File: src/rtl/uart_tx_fifo.sv
// rtl/uart_tx_fifo.sv - byte queue and frame sequencer feeding an 8-bit UART transmitter
// Buffers producer bytes and issues one start strobe per frame, then holds the line idle between frames.

module uart_tx_fifo #(
    parameter int DATA_BITS    = 8,
    parameter int DEPTH        = 16,
    parameter int GAP_CYCLES   = 10417,
    parameter int BUSY_TIMEOUT = 4
) (
    input  logic                   clk,
    input  logic                   rst,
    input  logic [DATA_BITS-1:0]   wr_data,
    input  logic                   wr_valid,
    output logic                   wr_ready,
    input  logic                   tx_busy,
    output logic [DATA_BITS-1:0]   tx_data,
    output logic                   tx_start,
    output logic [$clog2(DEPTH):0] level,
    output logic                   empty,
    output logic                   full,
    output logic                   overflow,
    output logic                   timeout_err
);

    localparam int AW      = $clog2(DEPTH);
    localparam int LW      = AW + 1;
    localparam int CNT_MAX = (GAP_CYCLES > BUSY_TIMEOUT) ? GAP_CYCLES : BUSY_TIMEOUT;
    localparam int CW      = (CNT_MAX < 1) ? 1 : $clog2(CNT_MAX + 1);

    // Terminal values: the counter sits at LAST on the edge that completes the interval.
    localparam logic [CW-1:0] BT_LAST  = CW'((BUSY_TIMEOUT > 0) ? BUSY_TIMEOUT - 1 : 0);
    localparam logic [CW-1:0] GAP_LAST = CW'((GAP_CYCLES > 0) ? GAP_CYCLES - 1 : 0);
    localparam logic [LW-1:0] FULL_LVL = LW'(DEPTH);

    localparam logic [2:0] IDLE      = 3'd0;
    localparam logic [2:0] START     = 3'd1;
    localparam logic [2:0] WAIT_BUSY = 3'd2;
    localparam logic [2:0] WAIT_DONE = 3'd3;
    localparam logic [2:0] GAP       = 3'd4;

    logic [DATA_BITS-1:0] mem [DEPTH];
    logic [AW-1:0]        wr_ptr;
    logic [AW-1:0]        rd_ptr;
    logic [2:0]           state;
    logic [CW-1:0]        cnt;
    logic                 do_write;
    logic                 do_pop;

    assign empty    = (level == '0);
    assign full     = (level == FULL_LVL);
    assign wr_ready = !full;
    assign do_write = wr_valid && !full;
    // Pop decision uses the registered level, so a byte written this edge is never popped this edge.
    assign do_pop   = (state == IDLE) && !empty && !tx_busy;

    always_ff @(posedge clk) begin
        if (do_write) begin
            mem[wr_ptr] <= wr_data;
        end
    end

    always_ff @(posedge clk or posedge rst) begin
        if (rst) begin
            wr_ptr   <= '0;
            level    <= '0;
            overflow <= 1'b0;
        end else begin
            overflow <= wr_valid && full;
            if (do_write) begin
                wr_ptr <= wr_ptr + 1'b1;
            end
            case ({do_write, do_pop})
                2'b10:   level <= level + 1'b1;
                2'b01:   level <= level - 1'b1;
                default: level <= level;
            endcase
        end
    end

    always_ff @(posedge clk or posedge rst) begin
        if (rst) begin
            state       <= IDLE;
            tx_start    <= 1'b0;
            tx_data     <= '0;
            rd_ptr      <= '0;
            cnt         <= '0;
            timeout_err <= 1'b0;
        end else begin
            timeout_err <= 1'b0;
            case (state)
                IDLE: begin
                    if (do_pop) begin
                        tx_data  <= mem[rd_ptr];
                        tx_start <= 1'b1;
                        rd_ptr   <= rd_ptr + 1'b1;
                        state    <= START;
                    end
                end
                START: begin
                    tx_start <= 1'b0;
                    cnt      <= '0;
                    state    <= WAIT_BUSY;
                end
                WAIT_BUSY: begin
                    if (tx_busy) begin
                        state <= WAIT_DONE;
                    end else begin
                        cnt <= cnt + 1'b1;
                        // Transmitter never acknowledged: the popped byte is abandoned.
                        if (cnt == BT_LAST) begin
                            timeout_err <= 1'b1;
                            state       <= IDLE;
                        end
                    end
                end
                WAIT_DONE: begin
                    if (!tx_busy) begin
                        cnt   <= '0;
                        state <= (GAP_CYCLES == 0) ? IDLE : GAP;
                    end
                end
                GAP: begin
                    cnt <= cnt + 1'b1;
                    if (cnt == GAP_LAST) begin
                        state <= IDLE;
                    end
                end
                default: begin
                    tx_start <= 1'b0;
                    state    <= IDLE;
                end
            endcase
        end
    end

endmodule
File: config.mk
export PLATFORM = asap7
export DESIGN_NAME = uart_tx_fifo
export DESIGN_NICKNAME = d
export VERILOG_FILES = /design/src/rtl/uart_tx_fifo.sv
export SDC_FILE = /design/constraint.sdc
export NUM_CORES = 1
export LEC_CHECK = 0
export ABC_CLOCK_PERIOD_IN_PS = 955
export BUFFER_PORTS_ARGS = -buffer_cell BUFx4_ASAP7_75t_R
export CAP_MARGIN = 15
export CELL_PAD_IN_SITES_DETAIL_PLACEMENT = 1
export CELL_PAD_IN_SITES_GLOBAL_PLACEMENT = 2
export CORE_MARGIN = 2.5
export CORE_UTILIZATION = 45
export CORNER = TC
export CTS_CLUSTER_SIZE = 25
export DETAILED_ROUTE_END_ITERATION = 16
export PLACE_DENSITY_LB_ADDON = 0.1
export SLEW_MARGIN = 20
export SYNTH_ARGS = -nofsm -noshare
export SYNTH_HDL_FRONTEND = slang
export SYNTH_SLANG_ARGS = --single-unit
File: constraint.sdc
# times in ps, capacitances in fF
create_clock -name clk -period 955 [get_ports clk]
set_clock_uncertainty 5 [all_clocks]
set_input_delay 143.25 -clock clk [delete_from_list [all_inputs] [get_ports clk]]
set_output_delay 143.25 -clock clk [all_outputs]
set_load 5 [all_outputs]
==> results of run 1 <==
-- worst max-delay path by stage --
stage,slack [ps],cells after the start,startpoint,to
3_5_place_dp,446,10,tx_busy,level[3]
2_1_floorplan,531,11,wr_valid,level[3]
5_1_grt,444,10,state[1],level[3]
3_3_place_gp,458,10,tx_busy,level[3]
4_1_cts,465,10,state[1],level[3]
6_report,466,10,state[1],level[3]
-- layout by cell type, fill, tap and decap left out, types with 7 or more instances in the layout --
cell	netlist	final
AO21x1_ASAP7_75t_R	197	197
NOR2x1_ASAP7_75t_R	139	139
DFFHQNx1_ASAP7_75t_R	128	128
AND2x2_ASAP7_75t_R	74	74
INVx1_ASAP7_75t_R	44	43
DFFASRHQNx1_ASAP7_75t_R	41	41
TIEHIx1_ASAP7_75t_R	1	41
BUFx4_ASAP7_75t_R	0	31
AND3x1_ASAP7_75t_R	21	21
AO221x1_ASAP7_75t_R	19	19
OAI21x1_ASAP7_75t_R	16	16
BUFx10_ASAP7_75t_R	0	16
OA211x2_ASAP7_75t_R	15	15
NAND2x1_ASAP7_75t_R	14	14
OR2x2_ASAP7_75t_R	12	12
XNOR2x2_ASAP7_75t_R	11	11
OR3x1_ASAP7_75t_R	10	10
AND4x1_ASAP7_75t_R	9	9
OA21x2_ASAP7_75t_R	9	9
OR4x1_ASAP7_75t_R	8	8
AOI21x1_ASAP7_75t_R	8	8
OAI22x1_ASAP7_75t_R	7	7
-- cell type report --
class | count | area [µm²]
Clock buffer | 23 | 5.31
Clock inverter | 8 | 1.21
Fill cell | 1621 | 129
Inverter | 45 | 2.00
Multi-Input combinational cell | 592 | 57.2
Sequential cell | 169 | 52.9
Tap cell | 118 | 3.44
Tie cell | 41 | 1.79
Timing Repair Buffer | 34 | 3.88
-- cells by family after synthesis --
logic type                 count (synthesis)  synth area share (%)
AOI/OAI and AO/OA                        284                  24.0
xor gates and xnor gates                  12                  1.63
adders and majority gates                  2                 0.347
DFF                                      169                  44.9
other                                      1                0.0371
buffers and inverters                    113                  6.51
and+or+nand+nor                          294                  22.6
-- stage by stage --
stage	setup slack, ps	cell area, µm²	power (µW)
floorplan	531	119	932
global placement	458	121	985
detailed placement	446	121	995
CTS	465	127	1200
global route	444	128	1240
finish	466	128	1200
-- state kept, by name (all words and copies together), names as in the netlist --
register / flops
cnt: 14
timeout_err: 1
rd_ptr: 4
mem: 128
wr_ptr: 4
state: 3
tx_start: 1
level: 5
tx_data: 8
overflow: 1
-- layer usage --
| metal | up-vias | global-route usage [%] | routed length, µm |
|---|---|---|---|
| M1 | 2958 | - | - |
| M2 | 4326 | 16.0 | 1110 |
| M3 | 253 | 13.1 | 1210 |
| M4 | 25 | 1.40 | 138 |
| M5 | 0 | 1.34 | 24 |
| M6 | 0 | 0 | 0 |
| M7 | - | 0 | 0 |
-- report_power, final --
part           switching [µW]  total, µW  leakage [µW]  internal [µW]
clock                    85.2        208       0.00908            123
sequential               87.9        475        0.0362            387
combinational             240        519        0.0506            279
total                     413       1200        0.0958            788
==> results.md, run 1 <==
- The count of input and output buffers is 30.
- In this run, synthesis produced a sequential element count of roughly 170.
- The worst register-to-register path has a setup slack of 466 ps.
- The root buffer cell chosen for the clock tree is BUFx4_ASAP7_75t_R.
- The number of gates resized after CTS was 0.
- The critical path buffer and inverter count is 2.
- Counting instances, the worst hold path has a depth of 1.
- The top-level port count is 31.
- The overall fraction of global-route tracks in use is under 10%.
- The class of the worst hold path is reg2reg.
- The average via count per standard cell is 7.34.
- Summing the sequential cell areas from Yosys gives 44.9% of the chip area.
- For this run, the number of Yosys warnings is 1.
- The peak ir drop on the vdd network is between 2 and 3 mV.
- The first-pass GRT wire length is roughly 3.8 mm.
- The number of antenna diodes in the final layout is 0.
- The clock input transition at the sequential cells of the worst setup and hold paths is around 17 ps.
- The critical path arrival is 553 ps.
- The final global-route overflow total is 0.
- Measured against its own limit, the worst slew margin works out to between 40% and 50%.
- Once detail routing completed, the nets flagged for antenna violations numbered 0.
- From bottom edge to top edge, the die measures approximately 21 µm.
- The starting utilization of the core area is 45.9%.
- The worst path uses approximately half of the clock period.
- Dividing total power by cell area gives a power density of about 9400 nW/µm².
- Setup total negative slack on the finished layout was measured at 0 ps.
- For this design, the slowest cell found on the critical path is DFFASRHQNx1_ASAP7_75t_R.
- The number of failing hold endpoints at the final stage is 0.
- Buffers inserted to repair hold after CTS numbered 0.
- Of the cells placed in the final design, the portion with a size suffix greater than 1 is approximately 22%.
- The endpoint of the worst register-to-register path is level[3].
- STA classifies the critical path startpoint as a flop.
- The number of global-route vias before repair was slightly above 7,000.
- The worst setup path is captured at a flop.
- The fraction of registers with async set/reset is approximately a quarter.
- By area the synthesized netlist is led by DFFHQNx1_ASAP7_75t_R, AO21x1_ASAP7_75t_R, DFFASRHQNx1_ASAP7_75t_R.
- Entering global routing, the biggest net connects 73 pins.
- The largest incremental delay on the critical path is a little under 100 ps.
- The detailed-route DRC error count is 0.
- The required time of the critical path is just over 1000 ps.
- The most common cell in the synthesized netlist is AO21x1_ASAP7_75t_R.
- Across the run, the number of max-cap violations was 0.
- The critical path is of the reg2reg type.
- Counting along the longest clock path gives a buffer depth of 2.
- The buffers inserted during post-CTS setup optimization is 0.
- The number of distinct library cell variants in the gate-level netlist after synthesis is 36.
- The core area is ~260 µm².
- The clock sink count is 169.
- In this run the critical register-to-register path is launched from state[1].
- The worst hold slack is around 49 ps.
- For the worst flop-to-flop path, the logic depth is 10.
- Setup violations remaining at the end of the flow were counted as 0.
- The largest driver fanout on the critical path is 16.
- Summing over every cut layer, the via total after detailed routing is about 7,600.
- The flow ran to the end, and the final reports show no timing, DRC or antenna violations.
- The maximum frequency from static timing analysis is roughly 2000 MHz.
- The number of cells in the finished layout apart from fillers is just over 1,000.
- The total CTS buffers is 17.
- TritonCTS built the clock tree.
- The area added between synthesis and finish is 8.42%.
- The synthesized netlist cell count is roughly 880.
- The horizontal extent of the die is between 20 and 25 µm.
- The mean instance size in the synthesized netlist is between 0.1 and 0.15 µm².
- The die area is 448 µm².
- The utilization after layout is roughly half.
- For this design the static power due to leakage is 0.0958 µW.
- The path with the worst hold slack has its endpoint at mem[13][0].
- For the pin with the worst max-slew slack, the measured transition is 165 ps.
- The iteration count of the initial detailed-routing pass is 5.
- The number of pins exceeding their max-slew limit in the final report was 0.
- The signal on the critical path passes through NAND2x1 > OR4x1 > NOR2x1 > FAx1 > INVx1 > FAx1 > INVx1 > AND3x1 > AO21x1 > XNOR2x2.
- The cell taking the most area after synthesis is DFFHQNx1_ASAP7_75t_R.
- Setup repair after global routing left no endpoint under its margin.
- CTS built an H-tree with a depth of 4.
- The final routed wire length divided by cell count is about 2.4 µm.
- The final weighted congestion in routability-driven placement is approximately 0.54.
- The routed wire length is around 2.5 mm.
- The net count of the finished layout is 914.
- Summed over all nets, the half-perimeter wirelength after detailed placement is between 1.5 and 2 mm.
- After the first detailed-routing iteration, the DRC count stood at roughly 250.
- The most used flip-flop cell after synthesis is DFFHQNx1_ASAP7_75t_R.
- For the worst-skew pair, the clock arrives at the later sink with an insertion delay of ~90 ps.
- Broken down by cell family, the worst path's largest delay share belongs to simple AND/OR/NAND/NOR gates.
- Once placement completed, the tool counted placed cells totaling about 1,000.
- The standard-cell row count is 59.
- The final critical-path required period is approximately 500 ps.
- Sorting the synthesized cells by how often they occur yields AO21x1_ASAP7_75t_R, NOR2x1_ASAP7_75t_R, DFFHQNx1_ASAP7_75t_R, AND2x2_ASAP7_75t_R, BUFx2_ASAP7_75t_R.
- The proportion of netlist area held by the largest area contributor is 31.7%.
- The mapped netlist covers ~120 µm².
- The startpoint of the tightest hold check path is mem[13][0].
Power figures use the tool's default switching activity.
==> inputs of run 2 (changes only) <==
Settings changed: ABC_AREA from default to 1, ABC_CLOCK_PERIOD_IN_PS 955 to 465, CORE_UTILIZATION 45 to 43.
Clock period 955 ps to 465 ps, I/O delays scaled along.
==> results.md, run 2 <==
- Run status: complete, no violations (unchanged).
- The most common library cell in the layout ignoring fill and taps is OA21x2_ASAP7_75t_R (was AO21x1_ASAP7_75t_R).
- The proportion of netlist area held by the largest area contributor is 29.2% (was 31.7%).
- The horizontal extent of the die is 22.2 µm (was 21.2 µm).
- The register bank with the most flops is mem (unchanged).
- The post-route fraction of the period consumed by the critical path is 85.0% (was 51.2%).
- Top flop regs: mem: 128 flops, cnt: 14 flops, tx_data: 8 flops (unchanged).
- The number of pins exceeding their max-slew limit in the final report is 0 (unchanged).
- The share of post-route cells with drive strength above 1 is 26.7% (was 21.7%).
- The number of failing hold endpoints at the final stage was 0 (unchanged).
- The area fraction in compound gates after synthesis is 26.0% (was 24.0%).
- The clock sink count is 169 (unchanged).
- The final total negative setup slack is 0 ps (unchanged).
- Most used standard cells in the synthesized netlist: OA21x2_ASAP7_75t_R, NAND2x1_ASAP7_75t_R, DFFHQNx1_ASAP7_75t_R, INVx1_ASAP7_75t_R, NOR2x1_ASAP7_75t_R (was AO21x1_ASAP7_75t_R, NOR2x1_ASAP7_75t_R, DFFHQNx1_ASAP7_75t_R, AND2x2_ASAP7_75t_R, BUFx2_ASAP7_75t_R).
- The number of distinct library cell variants in the gate-level netlist after synthesis is 34 (was 36).
- The depth of the CTS H-tree is 4 (unchanged).
- The area added between synthesis and finish is 5.67% (was 8.42%).
- The fraction of the yosys area taken by sequential cells is 41.4% (was 44.9%).
- The clock latency on the worst-skew pair is 86 ps (was 88 ps).
- The class of the worst hold path is in2reg (was reg2reg).
- The most common cell in the synthesized netlist was OA21x2_ASAP7_75t_R (was AO21x1_ASAP7_75t_R).
- The standard-cell row count is 63 (was 59).
- The core area is 292 µm² (was 256 µm²).
- The count of nets left with antenna violations after detail routing is 0 (unchanged).
- The total CTS buffers is 17 (unchanged).
- The number of warnings printed during yosys synthesis was 1 (unchanged).
- The leakage power is 0.104 µW (was 0.0958 µW).
- The die height is 22.2 µm (was 21.2 µm).
- The count of endpoints failing setup in the final report was 0 (unchanged).
- The detailed-route DRC error count came to 0 (unchanged).
- The clock root buffer is BUFx4_ASAP7_75t_R (unchanged).
- The count of input and output buffers came to 30 (unchanged).
- The starting utilization of the core area is 43.7% (was 45.9%).
- The utilization after layout is 46.2% (was 49.8%).
- Setup repair after global routing missed its margin: false (unchanged).
- The number of flip-flops in the largest register is 128 (unchanged).
- The fraction of the mapped netlist area in simple logic gates was 21.0% (was 22.6%).
- The number of antenna diodes is 0 (unchanged).
- The largest family of logic cells by synthesized area is compound AO/OA/AOI/OAI gates (unchanged).
- The power per cell area is 18,900 nW/µm² (was 9410 nW/µm²).
- The number of synthesized register bits came to 169 (unchanged).
- The DRC marker count from the first detailed-route iteration came to 113 (was 252).
- The xor-xnor portion of the synthesized cell area was 1.02% (was 1.63%).
- The detailed-placement wirelength estimate is 1.84 mm (was 1.68 mm).
- The critical path arrival is 472 ps (was 553 ps).
- The iteration count of the initial detailed-routing pass is 4 (was 5).
- The final global-route overflow total was 0 (unchanged).
- The largest driver fanout on the critical path came to 6 (was 16).
- The buffers inserted during post-CTS setup optimization is 0 (unchanged).
- The largest net degree at the start of global routing is 55 (was 73).
- The relative slew slack came to 43.6% (was 48.4%).
- The final worst slack is 69.8 ps (was 466 ps).
- The pre-CTS setup slack is 67.3 ps (was 446 ps).
- The synthesized netlist cell count is 947 (was 875).
- The clock input transition at the sequential cells of the worst setup and hold paths is 17 ps (about the same).
- The sort of element at the end of the critical path is a flop (unchanged).
- The total M3 wirelength after detailed routing is 1.41 mm (was 1.21 mm).
- The die area is 494 µm² (was 448 µm²).
- The arithmetic-cell share of the synthesized area counting full adders, half adders and majority gates is 0.320% (was 0.347%).
- The mean instance size in the synthesized netlist is 0.135 µm² (about the same).
- The M2 wire length is 1.18 mm (was 1.11 mm).
- The M4 routed wirelength is 115 µm (was 138 µm).
- The dominant register cell in the synthesized netlist is DFFHQNx1_ASAP7_75t_R (unchanged).
- The maximum frequency from static timing analysis is 2530 MHz (was 2040 MHz).
- The element type at the critical path start is a flop (unchanged).
- The TritonCTS clock tree is done (unchanged).
- The number of nets in the layout was 991 (was 914).
- The final weighted congestion in routability-driven placement is 0.521 (was 0.541).
- The transition time at the pin with the least slew margin is 180 ps (was 165 ps).
- The total of cells resized after clock tree synthesis is 0 (unchanged).
- The number of violations of the max-capacitance limit came to 0 (unchanged).
- The post-cts hold buffer count is 0 (unchanged).
- The final routed wire length divided by cell count is 2.46 µm (was 2.41 µm).
- The top-level port count is 31 (unchanged).
- The final critical-path required period is 395 ps (was 489 ps).
- The cell taking the most area after synthesis is DFFHQNx1_ASAP7_75t_R (unchanged).
- The routed wire length is 2.75 mm (was 2.48 mm).
- The average via count per standard cell was 7.17 (was 7.34).
- The netlist area before placement was 128 µm² (was 118 µm²).
- The required time of the critical path is 542 ps (was 1019 ps).
- Largest cells by area after synthesis: DFFHQNx1_ASAP7_75t_R, OA21x2_ASAP7_75t_R, DFFASRHQNx1_ASAP7_75t_R (was DFFHQNx1_ASAP7_75t_R, AO21x1_ASAP7_75t_R, DFFASRHQNx1_ASAP7_75t_R).
- Most used cells in the layout excluding fill and tap cells: OA21x2_ASAP7_75t_R, NAND2x1_ASAP7_75t_R, DFFHQNx1_ASAP7_75t_R (was AO21x1_ASAP7_75t_R, NOR2x1_ASAP7_75t_R, DFFHQNx1_ASAP7_75t_R).
- The number of global-route vias before repair is 7,659 (was 7,045).
- The via count of the routed design was 7,999 (was 7,562).
- The peak ir drop on the vdd network came to 7.54 mV (was 2.94 mV).
- The overall fraction of global-route tracks in use is 6.78% (was 6.58%).
- The maximum number of buffers from clock root to sink is 2 (unchanged).
- The fraction of registers with async set/reset was 24.3% (unchanged).
- The first-pass GRT wire length is 4.29 mm (was 3.83 mm).
- The startpoint-to-endpoint class of the critical path is reg2reg (unchanged).
## run 2: through the flow
step	instances	power, µW	hold slack [ps]	area, µm²
after global placement	1084	2090	56.7	128
after detailed placement	1084	2100	57.7	128
final	1116	2550	8.06	135
after CTS	1116	2560	2.86	135
after global routing	1116	2640	0.340	135
after floorplan	987	1980	55.4	130
## run 2: power by group
group / internal [µW] / total (µW) / switching [µW]
Sequential: 762 / 924 / 162
Clock: 294 / 463 / 169
Combinational: 561 / 1160 / 599
Total: 1620 / 2550 / 929
## run 2: worst paths after layout
check                      cells after the start      from  slack, ps       end
setup / recovery                              13  state[1]         70  level[3]
hold / removal                                 2  wr_valid          8  overflow
setup reg to reg                              13  state[1]         70  level[3]
hold reg to reg                                1  level[2]         57  level[2]
max in group asynchronous                      3       rst        323   cnt[11]
min in group asynchronous                      2       rst         19  tx_start
## run 2: cell type report
| type | instances | area [µm²] |
|---|---|---|
| multi-input combinational | 616 | 61.7 |
| sequential | 169 | 52.9 |
| clock inverter | 3 | 0.277 |
| clock buffer | 29 | 6.46 |
| fill | 1794 | 157 |
| tap | 126 | 3.67 |
| inverter | 91 | 4.02 |
| tie | 41 | 1.79 |
| timing repair buffer | 41 | 4.20 |
## run 2: metal layers
| metal | part of all wire [%] | global-route usage (%) | up-vias |
|---|---|---|---|
| M7 | 0 | 0 | - |
| M6 | 0 | 0 | 0 |
| M5 | 1.5 | 1.38 | 0 |
| M4 | 4.2 | 1.31 | 42 |
| M3 | 51 | 14.3 | 215 |
| M2 | 43 | 15.7 | 4641 |
| M1 | - | - | 3101 |
## run 2: cell families (layout without fill, tap and decap cells)
group / Yosys count / after routing
AOI/OAI and AO/OA: 313 / 313
and+or+nand+nor: 293 / 293
DFF: 169 / 169
buffers and inverters: 161 / 164
xor gates and xnor gates: 8 / 8
adders and majority gates: 2 / 2
other: 1 / 41
## run 2: worst max-delay path, stage by stage, from the launching register on
cell and delay, ps:
DFFASRHQNx1_ASAP7_75t_R 85, AND3x2_ASAP7_75t_R 40, NAND2x2_ASAP7_75t_R 19, NOR2x2_ASAP7_75t_R 16, NAND2x1_ASAP7_75t_R 26, INVx1_ASAP7_75t_R 28, FAx1_ASAP7_75t_R 35, INVx1_ASAP7_75t_R 23
FAx1_ASAP7_75t_R 25, INVx1_ASAP7_75t_R 22, AOI21x1_ASAP7_75t_R 22, INVx1_ASAP7_75t_R 15, NAND3x1_ASAP7_75t_R 15, NAND2x1_ASAP7_75t_R 11
==> inputs of run 3 (changes only) <==
Settings changed: ABC_AREA 1 to 0, ABC_CLOCK_PERIOD_IN_PS 465 to 390, CORE_UTILIZATION 43 to 42.
Clock period 465 ps to 390 ps, I/O delays scaled along.
==> results.md, run 3 (synthesized netlist as in run 1, its figures left out) <==
- The total power after layout is 2880 µW (was 2550 µW).
- The standard-cell row count was 61 (was 63).
- The final global-route overflow total is 0 (unchanged).
- The count of endpoints failing setup in the final report is 0 (unchanged).
- The starting utilization of the core area is 42.8% (was 43.7%).
- The horizontal extent of the die came to 21.7 µm (was 22.2 µm).
- The most common library cell in the layout ignoring fill and taps is AO21x1_ASAP7_75t_R (was OA21x2_ASAP7_75t_R).
- The power per cell area is 22,400 nW/µm² (was 18,900 nW/µm²).
- The M4 routed wirelength is 135 µm (was 115 µm).
- The number of flip-flops in the largest register came to 128 (unchanged).
- Most used cells in the layout excluding fill and tap cells: AO21x1_ASAP7_75t_R, NOR2x1_ASAP7_75t_R, DFFHQNx1_ASAP7_75t_R (was OA21x2_ASAP7_75t_R, NAND2x1_ASAP7_75t_R, DFFHQNx1_ASAP7_75t_R).
- The final critical-path required period is 369 ps (was 395 ps).
- The slowest library cell on the worst path is DFFASRHQNx1_ASAP7_75t_R (unchanged).
- The register bank with the most flops is mem (unchanged).
- The die area was 473 µm² (was 494 µm²).
- The number of filler cells placed in the layout is 1,699 (was 1,794).
- The largest net degree at the start of global routing is 42 (was 55).
- The critical path arrival is 438 ps (was 472 ps).
- The count of nets left with antenna violations after detail routing is 0 (unchanged).
- The DRC marker count from the first detailed-route iteration is 195 (was 113).
- The count of input and output buffers is 30 (unchanged).
- The die height is 21.7 µm (was 22.2 µm).
- The startpoint-to-endpoint class of the critical path is reg2reg (unchanged).
- The peak ir drop on the vdd network is 8.21 mV (was 7.54 mV).
- The TritonCTS clock tree was done (unchanged).
- The final total negative setup slack is 0 ps (unchanged).
- The M2 wire length is 1.15 mm (was 1.18 mm).
- The detailed-placement wirelength estimate is 1.69 mm (was 1.84 mm).
- The buffers inserted during post-CTS setup optimization is 0 (unchanged).
- The clock latency on the worst-skew pair came to 88 ps (was 86 ps).
- The routed wire length is 2.49 mm (was 2.75 mm).
- The leakage power came to 0.0963 µW (was 0.104 µW).
- The required time of the critical path is 458 ps (was 542 ps).
- The total M3 wirelength after detailed routing came to 1.17 mm (was 1.41 mm).
- The element type at the critical path start is a flop (unchanged).
- The area added between synthesis and finish came to 9.31% (was 5.67%).
- The number of failing hold endpoints at the final stage came to 0 (unchanged).
- The final weighted congestion in routability-driven placement is 0.537 (was 0.521).
- The class of the worst hold path is in2reg (unchanged).
- The post-route fraction of the period consumed by the critical path is 94.7% (was 85.0%).
- Cell-by-cell trace of the critical path: AND5x2 > OR4x1 > NOR2x2 > FAx1 > INVx1 > FAx1 > INVx1 > AND3x1 > AO21x1 > XNOR2x2 (was AND3x2 > NAND2x2 > NOR2x2 > NAND2x1 > INVx1 > FAx1 > INVx1 > FAx1 > INVx1 > AOI21x1 > INVx1 > NAND3x1 > NAND2x1).
- Top flop regs: mem: 128 flops, cnt: 14 flops, tx_data: 8 flops (unchanged).
- The largest incremental delay on the critical path was 75 ps (was 85 ps).
- The gate family responsible for the most delay along the worst path is simple AND/OR/NAND/NOR gates (unchanged).
- The number of pins exceeding their max-slew limit in the final report came to 0 (unchanged).
- The number of violations of the max-capacitance limit is 0 (unchanged).
- The M2 routing resource usage after global routing came to 15.5% (was 15.7%).
- The overall fraction of global-route tracks in use is 6.27% (was 6.78%).
- The top-level port count came to 31 (unchanged).
- The relative slew slack is 47.9% (was 43.6%).
- The clock sink count is 169 (unchanged).
- Setup repair after global routing missed its margin: false (unchanged).
- The average via count per standard cell is 7.19 (was 7.17).
- The layer with the highest usage after global routing is M2 (unchanged).
- The detailed-route DRC error count is 0 (unchanged).
- The maximum frequency from static timing analysis was 2710 MHz (was 2530 MHz).
- Run status: complete, no violations (unchanged).
- The share of post-route cells with drive strength above 1 was 23.8% (was 26.7%).
- The via count of the routed design is 7,609 (was 7,999).
- The clock input transition at the sequential cells of the worst setup and hold paths is 18 ps (was 17 ps).
- The global routing usage on M3 came to 12.2% (was 14.3%).
- The iteration count of the initial detailed-routing pass is 4 (unchanged).
- The largest driver fanout on the critical path is 5 (was 6).
- The number of antenna diodes was 0 (unchanged).
- The sort of element at the end of the critical path is a flop (unchanged).
- The transition time at the pin with the least slew margin is 167 ps (was 180 ps).
- The total CTS buffers is 17 (unchanged).
- The depth of the CTS H-tree is 4 (unchanged).
- The core area was 275 µm² (was 292 µm²).
- The clock root buffer is BUFx4_ASAP7_75t_R (unchanged).
- The final routed wire length divided by cell count is 2.35 µm (was 2.46 µm).
- The first-pass GRT wire length is 3.88 mm (was 4.29 mm).
- The critical path buffer and inverter count is 2 (was 4).
- The number of nets in the layout is 937 (was 991).
- The maximum number of buffers from clock root to sink is 2 (unchanged).
- The number of global-route vias before repair is 7,275 (was 7,659).
- The global-route M4 utilization is 1.57% (was 1.31%).
[run 3: changes by cell type in the layout (fill, tap and decap cells not counted), moves of 17 or more]
cell / previous run / this run
OR3x1_ASAP7_75t_R: 27 / 10
AO21x1_ASAP7_75t_R: 59 / 197
AO221x1_ASAP7_75t_R: 0 / 19
NOR2x1_ASAP7_75t_R: 65 / 138
AND2x2_ASAP7_75t_R: 8 / 74
OA21x2_ASAP7_75t_R: 164 / 9
AOI21x1_ASAP7_75t_R: 54 / 8
INVx1_ASAP7_75t_R: 88 / 43
NAND2x1_ASAP7_75t_R: 157 / 14
[run 3: power breakdown]
| part | total [µW] | internal (µW) | leakage (µW) | switching (µW) |
|---|---|---|---|---|
| Sequential | 1130 | 947 | 0.0362 | 187 |
| Combinational | 1310 | 695 | 0.0530 | 616 |
| Clock | 433 | 212 | 0.00702 | 221 |
| Total | 2880 | 1850 | 0.0963 | 1020 |
[run 3: per-stage QoR]
stage | utilization, % | hold WS [ps] | area [µm²] | setup slack (ps) | instances
after floorplan | - | 45.3 | 119 | 2.26 | 915
after global placement | 44.6 | 47.5 | 123 | 20.6 | 1024
after detailed placement | 44.6 | 49.2 | 123 | 10.3 | 1024
after CTS | 46.8 | 3.07 | 129 | 8.64 | 1057
after global routing | 46.8 | 2.36 | 129 | 8.03 | 1058
final | 46.8 | 6.48 | 129 | 20.6 | 1058
[run 3: worst register-to-register path, delay by kind of cell (launching register included)]
family                   cells  stage delay [ps]
adder cells (fa/ha/maj)      2               54
AND/OR/NAND/NOR              4              143
flip-flops                   1               75
buffers and inverters        2               36
AO/OA/AOI/OAI                1               18
XOR/XNOR                     1               24
[run 3: timing repair]
action                                  CTS  global route
hold buffers                              1             1
endpoints found under the setup margin    0             1
resized for setup                         0             1
endpoints found under the hold margin     1             1
[run 3: layer usage]
metal	share of wire (%)	vias up
M3	47	233
M2	46	4340
M6	0	0
M7	0	-
M4	5.4	31
M1	-	3005
M5	1.2	0
[run 3: cell type report]
cell class,count,area [µm²],share of cell area (%)
well taps,122,3.56,2.76
tie cells,41,1.79,1.39
clock inverters,12,2.14,1.67
multi-input cells,592,57.2,44.5
clock buffers,20,3.67,2.85
repair buffers,57,5.45,4.24
flip-flops and latches,169,52.9,41.1
inverters,45,2.00,1.55
[run 3: worst paths after layout]
kind / cells past startpoint / endpoint / start / slack, ps
hold reg to reg: 1 / mem[13][0] / mem[13][0] / 49
min in group asynchronous: 3 / level[3] / rst / 12
setup reg to reg: 10 / level[3] / level[2] / 21
setup / recovery: 10 / level[3] / level[2] / 21
hold / removal: 3 / state[2] / tx_busy / 6
max in group asynchronous: 3 / cnt[0] / rst / 320
